### config.mk
export PLATFORM = asap7
export DESIGN_NAME = mips_fetch
export DESIGN_NICKNAME = d
export VERILOG_FILES = /design/src/rtl/mips_fetch.sv
export SDC_FILE = /design/constraint.sdc
export NUM_CORES = 1
export LEC_CHECK = 0
export ABC_CLOCK_PERIOD_IN_PS = 630
export BUFFER_PORTS_ARGS = -buffer_cell BUFx2_ASAP7_75t_R
export CORE_ASPECT_RATIO = 1.4
export CORE_MARGIN = 1.5
export CORE_UTILIZATION = 44
export CORNER = TC
export CTS_BUF_LIST = BUFx4_ASAP7_75t_R BUFx8_ASAP7_75t_R
export DETAILED_ROUTE_END_ITERATION = 10
export PLACE_DENSITY = 0.68
export SLEW_MARGIN = 10
export SYNTH_ARGS = -nofsm -noshare
export SYNTH_HDL_FRONTEND = slang
export SYNTH_SLANG_ARGS = --single-unit
### constraint.sdc
# times in ps, capacitances in fF
create_clock -name clk -period 630 [get_ports clk]
set_input_delay 0 -clock clk [delete_from_list [all_inputs] [get_ports clk]]
set_output_delay 0 -clock clk [all_outputs]
set_load 10 [all_outputs]
### src/rtl/mips_fetch.sv
`default_nettype none
// ============================================================================
// Module   : mips_fetch
// Purpose  : MIPS instruction-fetch stage. It fetches one word at a time from
//            instruction memory and holds it for decode until retire. It also
//            computes the next PC for sequential, branch, j/jal and jr flow.
// Options  : MIPS_FETCH_ALIGN_CHK_EN - when defined, a misaligned next PC sets
//            a sticky error flag and parks the stage in ERR until reset.
//            When undefined, the low two bits of the next PC are cleared.
// Revision : 1.0 - initial release
// ============================================================================
module mips_fetch #(
    parameter logic [31:0] RESET_PC = 32'h0000_0000
) (
    input  logic        clk,
    input  logic        rst_n,
    // Instruction memory
    output logic        imem_req,
    output logic [31:0] imem_addr,
    input  logic        imem_ready,
    input  logic [31:0] imem_rdata,
    // Decode side
    output logic [31:0] instr_out,
    output logic [5:0]  op_out,
    output logic [5:0]  func_out,
    output logic [31:0] pc_out,
    output logic [31:0] pc_plus4_out,
    output logic        instr_valid,
    input  logic        stall_in,
    input  logic        branch_in,
    input  logic        jump_in,
    input  logic        zero_in,
    input  logic [31:0] rs_data_in,
    output logic        align_err_out
);

    typedef enum logic [1:0] {
        ST_IDLE  = 2'd0,
        ST_FETCH = 2'd1,
        ST_VALID = 2'd2
`ifdef MIPS_FETCH_ALIGN_CHK_EN
        ,
        ST_ERR   = 2'd3
`endif
    } state_t;

    state_t      r_state;
    logic [31:0] r_pc;
    logic [31:0] r_instr;
    logic        r_valid;
    logic        r_req;

    logic [31:0] w_pc_plus4;
    logic [5:0]  w_op;
    logic [5:0]  w_func;
    logic        w_is_jr;
    logic        w_is_j;
    logic        w_br_taken;
    logic [31:0] w_br_off;
    logic [31:0] w_next_pc;
    logic        w_retire;

    // Decode fields and arithmetic come only from held state, never from imem_rdata
    assign w_pc_plus4 = r_pc + 32'd4;
    assign w_op       = r_instr[31:26];
    assign w_func     = r_instr[5:0];
    assign w_is_jr    = jump_in && (w_op == 6'h00) && (w_func == 6'h08);
    assign w_is_j     = jump_in && ((w_op == 6'h02) || (w_op == 6'h03));
    // A single zero_in polarity flip covers both beq and bne
    assign w_br_taken = branch_in && (zero_in ^ (w_op == 6'h05));
    assign w_br_off   = {{14{r_instr[15]}}, r_instr[15:0], 2'b00};
    assign w_retire   = (r_state == ST_VALID) && !stall_in;

    // Next-PC select: jr > j/jal > taken branch > sequential
    always_comb begin
        w_next_pc = w_pc_plus4;
        if (w_is_jr) begin
            w_next_pc = rs_data_in;
        end else if (w_is_j) begin
            w_next_pc = {w_pc_plus4[31:28], r_instr[25:0], 2'b00};
        end else if (w_br_taken) begin
            w_next_pc = w_pc_plus4 + w_br_off;
        end
    end

`ifdef MIPS_FETCH_ALIGN_CHK_EN
    logic r_align_err;
    logic w_misaligned;

    assign w_misaligned  = |w_next_pc[1:0];
    assign align_err_out = r_align_err;

    // Fetch FSM with alignment trap; ERR is left only through reset
    always_ff @(posedge clk or negedge rst_n) begin
        if (!rst_n) begin
            r_state     <= ST_IDLE;
            r_pc        <= RESET_PC;
            r_instr     <= 32'h0000_0000;
            r_valid     <= 1'b0;
            r_req       <= 1'b0;
            r_align_err <= 1'b0;
        end else begin
            case (r_state)
                ST_IDLE: begin
                    r_state <= ST_FETCH;
                    r_req   <= 1'b1;
                end
                ST_FETCH: begin
                    if (imem_ready) begin
                        r_instr <= imem_rdata;
                        r_valid <= 1'b1;
                        r_req   <= 1'b0;
                        r_state <= ST_VALID;
                    end
                end
                ST_VALID: begin
                    if (w_retire) begin
                        r_valid <= 1'b0;
                        if (w_misaligned) begin
                            r_align_err <= 1'b1;
                            r_req       <= 1'b0;
                            r_state     <= ST_ERR;
                        end else begin
                            r_pc    <= w_next_pc;
                            r_req   <= 1'b1;
                            r_state <= ST_FETCH;
                        end
                    end
                end
                ST_ERR: begin
                    r_req   <= 1'b0;
                    r_valid <= 1'b0;
                end
                default: begin
                    r_state <= ST_IDLE;
                    r_req   <= 1'b0;
                    r_valid <= 1'b0;
                end
            endcase
        end
    end
`else
    logic [31:0] w_next_pc_al;

    // The low bits are dropped so every fetch address stays word aligned
    assign w_next_pc_al  = w_next_pc & 32'hFFFF_FFFC;
    assign align_err_out = 1'b0;

    // Fetch FSM: IDLE -> FETCH -> VALID -> FETCH ...
    always_ff @(posedge clk or negedge rst_n) begin
        if (!rst_n) begin
            r_state <= ST_IDLE;
            r_pc    <= RESET_PC;
            r_instr <= 32'h0000_0000;
            r_valid <= 1'b0;
            r_req   <= 1'b0;
        end else begin
            case (r_state)
                ST_IDLE: begin
                    r_state <= ST_FETCH;
                    r_req   <= 1'b1;
                end
                ST_FETCH: begin
                    if (imem_ready) begin
                        r_instr <= imem_rdata;
                        r_valid <= 1'b1;
                        r_req   <= 1'b0;
                        r_state <= ST_VALID;
                    end
                end
                ST_VALID: begin
                    if (w_retire) begin
                        r_pc    <= w_next_pc_al;
                        r_valid <= 1'b0;
                        r_req   <= 1'b1;
                        r_state <= ST_FETCH;
                    end
                end
                default: begin
                    r_state <= ST_IDLE;
                    r_req   <= 1'b0;
                    r_valid <= 1'b0;
                end
            endcase
        end
    end
`endif

    assign imem_req     = r_req;
    assign imem_addr    = r_pc;
    assign pc_out       = r_pc;
    assign pc_plus4_out = w_pc_plus4;
    assign instr_out    = r_instr;
    assign op_out       = w_op;
    assign func_out     = w_func;
    assign instr_valid  = r_valid;

endmodule
`default_nettype wire

# Word-level counts from Yosys, hierarchy flattened
# Index checks and enable logic that the tools add are counted.
word_totals:
  register_bits: 66
  latch_bits: 0
  mem_bits_rw: 0
  romBits: 0
  output_inout_bits: 143
  elab_cells: 42
  memories: 0
op_classes:
  addsub: 2
  multipliers: 0
  div_mod_pow: 0
  order_cmp: 0
  eq_ne: 8
  n_shift: 0
  muxes: 12
  bitwise: 2
  reduce_logical: 13
ops:
  columns: ["op", "count"]
  rows:
  - ["32-bit two-way mux", 3]
  - ["32-bit by 3-bit adder with 32-bit output (second input constant)", 1]
  - ["32-bit adder", 1]
  - ["6-bit by 2-bit equality test with 1-bit output (second input constant)", 2]
  - ["6-bit by 3-bit equality test with 1-bit output (second input constant)", 1]
  - ["6-bit by 4-bit equality test with 1-bit output (second input constant)", 1]
  - ["6-bit logical NOT", 1]
  - ["1-bit case mux with 3 select lines", 2]
  - ["2-bit case mux with 3 select lines", 1]
  - ["2-bit AND reduction", 3]
  - ["1-bit logical AND", 5]
  - ["1-bit two-way mux", 4]
  - ["2-bit two-way mux", 2]
  - ["2-bit != test (second input constant)", 2]
  - ["3-bit AND reduction", 1]
  - ["2-bit by 1-bit equality test with 1-bit output (second input constant)", 1]
  - ["2-bit equality test (second input constant)", 1]
  - ["2-bit logical NOT", 1]
  - ["1-bit logical NOT", 1]
  - ["1-bit logical OR", 1]
  - ["1-bit inverter", 1]
  - ["1-bit XOR", 1]

# Depth between registers and ports, before layout
depth:
  word_depth: 6
  depth_mapped: 16
  mapped_depth_nobuf: 15

# Worst setup path after synthesis
# No wires, ideal clock.
synth_path:
  kind: "reg2reg"
  from: "register r_pc[2], in the netlist imem_addr[2]"
  to: "register r_pc[29], in the netlist imem_addr[29]"
  setup_time_ps: 20.5
  t_arrival_ps: 654.8
  slack_ps: -45.3
  path_stages_with_launch: 16
  synth_period_minus_slack_ps: 675.3
  path_cell_list: "DFFASRHQNx1 > BUFx2 > OA21x2 > NOR2x1 > FAx1 > OA211x2 > OR4x1 > OA211x2 > NOR3x1 > OAI21x1 > OR4x1 > AO21x1 > AO21x1 > XOR2x2 > AO21x1 > OA21x2"
synth_via:
  elab_chain_cells: 5
synth_rtl:
  columns: ["element", "line_no", "text"]
  rows:
  - ["from (decl)", "48", "logic [31:0] r_pc;"]
  - ["from (signal assigned)", "173", "r_pc <= w_next_pc_al;"]
  - ["32-bit by 3-bit adder with 32-bit output", "64", "assign w_pc_plus4 = r_pc + 32'd4;"]
  - ["named net pc_plus4_out[4]", "27", "output logic [31:0] pc_plus4_out,"]
  - ["32-bit adder", "82", "w_next_pc = w_pc_plus4 + w_br_off;"]
  - ["32-bit two-way mux", "81", "end else if (w_br_taken) begin"]
  - ["32-bit two-way mux", "79", "end else if (w_is_j) begin"]
  - ["32-bit two-way mux", "77", "if (w_is_jr) begin"]
# The timed path passes the listed nets, and every way through them passes these cells.
# A chain may end at the register's enable or synchronous reset.

# Worst setup path after layout
layout_path:
  from: "register r_pc[2], in the netlist imem_addr[2]"
  to: "register r_pc[31], in the netlist imem_addr[31]"
layout_via:
  elab_chain_cells: 5
layout_rtl:
  columns: ["element", "line_no"]
  rows:
  - ["32-bit by 3-bit adder with 32-bit output (*)", "64"]
  - ["32-bit adder", "82"]
  - ["32-bit two-way mux", "81"]
  - ["32-bit two-way mux (*)", "79"]
  - ["32-bit two-way mux (*)", "77"]
# Every way passes the cells marked *; elsewhere a longest branch is shown, timed or not.

==> impl_metrics.yaml <==
layout:
  drive_gt1_frac: 0.479
  finalNonFillerCells: 1550
  final_area_sq_um: 150
  fill_cells: 1507
  antennaDiodeCount: 0
  area.growth.synth_to_final_pct: 26.2
  finalNetCount: 1476
synthesis:
  ys_seq_elements: 65
  ys.warnings.count: 1
  synthTopCellsByArea: "DFFASRHQNx1 21%, AO21x1 8.0%, BUFx2 7.4%, NOR2x1 4.6%, OA21x2 4.6%"
  yosys.area.top_type: "DFFASRHQNx1"
  synth_top_area_frac: 0.208
  synthCells: 1022
  synthTopCellsByCount: "121 x BUFx2, 108 x AO21x1, 99 x INVx1, 65 x DFFASRHQNx1, 63 x NOR2x1"
  yosys_most_used_dff: "DFFASRHQNx1"
  synth_async_sr_flop_share: 1.00
  synth_area_sq_um: 119
  synth_most_common_cell: "BUFx2"
  yosysSeqAreaShare: 0.208
  yosysUniqueCellTypes: 44
  synth_area_per_cell_sq_um: 0.116
power:
  power_leakage_uw: 0.113
  cellPowerDensity_nw_per_um2: 13900
  vdd_drop_max_v: 0.00292
place:
  placed_cell_area_sq_um: 133
  io_buffers: 204
  gp_congestion: 0.596
  place_inst: 1332
  dp_hpwl_mm: 2.72
clock_tree:
  cts_resized: 0
  clockBufferDepth: 2
  cts_sinks: 65
  clockRootBuffer: "BUFx4"
  cts_tree: "done"
  cts.clk_slew.worst_paths_ps: 26
  cts.htree.levels: 3
  clk_latency_ps: 69
  numCtsBuffers: 9
global_routing:
  grt_pass1_vias: 10700
  top_usage_layer: "M3"
  grt_max_degree: 55
  grtUsagem3: 0.263
  overflow: 0
  grt_use_total: 0.118
  grt_util_m2: 0.238
  use_m4: 0.0342
  grt_first_pass_wirelength_mm: 5.71
floorplanning:
  core_sq_um: 265
  die_h_microns: 22.4
  die_w_microns: 16.9
  io_pins: 214
  start_util: 0.448
  dieArea_sq_um: 379
  rows: 71
routing:
  ant_nets: 0
  post_drt_wl_per_cell_microns: 2.43
  wl_mm: 3.77
  vias: 11500
  dr.pass1.iters: 4
  avgViaCountPerCell: 7.42
  drc: 0
  drt_iter0_markers: 390
sta:
  timing.final.crit_share: 0.974
  grt_setup_unrepaired: "no"
  max_slew.worst_pin.slew_ps: 219
  maxSlewViolCount: 0
  period_minus_slack_ps: 614
  skew_ps: 5.01
  fmax_mhz: 1630
  hold_violations: 0
  whs_ps: 4.87
  setup_violations: 0
  setup_tns_ps: 0
  relSlewSlack: 0.317
critical_path:
  worst-endpoint-required_ps: 682
  critPathCaptureType: "flip-flop"
  crit_type: "flip-flop to flip-flop"
  start_kind: "flip-flop"
  crit_fanout: 17
  reg2reg_slack_ps: 16
  arrival_ps: 665
outcome:
  status: "finished clean"
min_path:
  hold_path_class: "input port to flip-flop"
run:
  cap_violations: 0
state kept, by name, indices dropped and copies added (netlist names):
register     cells
instr_out       32
imem_addr       30
imem_req         1
instr_valid      1
r_state          1
placed cells by master (no fill, tap or decap), types with 32 or more instances in the layout:
cell type,instances
INVx1,99
OA211x2,39
TIEHIx1,65
OA21x2,54
OR3x1,43
AND2x2,38
BUFx2,406
AND3x1,53
DFFASRHQNx1,65
NOR2x1,62
AO21x1,108
XNOR2x2,32
NAND2x1,51
worst max-delay path, stage by stage (launching register included):
cell         delay (ps)
DFFASRHQNx1          84
OR5x1                73
OR3x2                69
OR3x1                65
OR5x1                71
OR3x1                49
XNOR2x2              40
NAND3x1              11
AO221x1              36
XNOR2x1              24
NAND2x1              17
XNOR2x1              24
OA21x2               22
worst paths after layout:
kind | startpoint | endpoint | depth (start not counted)
worst min register to register | imem_addr[9] | imem_addr[9] | 1
max in group asynchronous | rst_n | instr_out[8] | 5
worst min-delay path | rs_data_in[14] | imem_addr[14] | 5
worst max-delay path | imem_addr[2] | imem_addr[31] | 12
worst max register to register | imem_addr[2] | imem_addr[31] | 12
min in group asynchronous | rst_n | instr_out[31] | 6
power breakdown:
part | internal (uW) | switching (uW)
Sequential | 205 | 102
Combinational | 619 | 1070
Clock | 31.7 | 58.0
Total | 856 | 1230
routing by layer:
metal / share of wire / wire length (microns)
M4: 0.11 / 410
M3: 0.53 / 2000
M2: 0.32 / 1220
M7: 0 / 0
M6: 0 / 0
M5: 0.037 / 140
repair_timing:
item	in CTS	in global routing
hold buffers	202	0
setup endpoints to repair	0	0
setup buffers	0	0
hold endpoints to repair	76	0
per-stage QoR:
stage          total power [uW]  utilization  worst slack, ps
2_1_floorplan              1710            -            -7.51
3_3_place_gp               1920        0.503             29.3
3_5_place_dp               1930        0.503             27.4
4_1_cts                    2080        0.566             23.6
5_1_grt                    2150        0.566             4.17
6_report                   2080        0.566             16.3
layout make-up:
class	instances	area (sq um)	share of cell area
clock inverter	7	0.860	0.00574
clock buffer	9	0.919	0.00613
sequential	65	24.6	0.164
multi-input combinational	724	79.9	0.533
inverter	102	4.51	0.0301
tap	142	4.14	0.0276
tie	72	3.15	0.0210
timing repair buffer	429	31.8	0.212
logic make-up after synthesis:
logic type / count (synthesis) / synth area share
simple gates: 340 / 0.268
flops: 65 / 0.208
other cells: 2 / 0.000737
buf+inv: 231 / 0.120
compound gates: 339 / 0.343
xor+xnor: 39 / 0.0530
fa+ha+maj: 6 / 0.00786
Power figures use the tool's default switching activity.
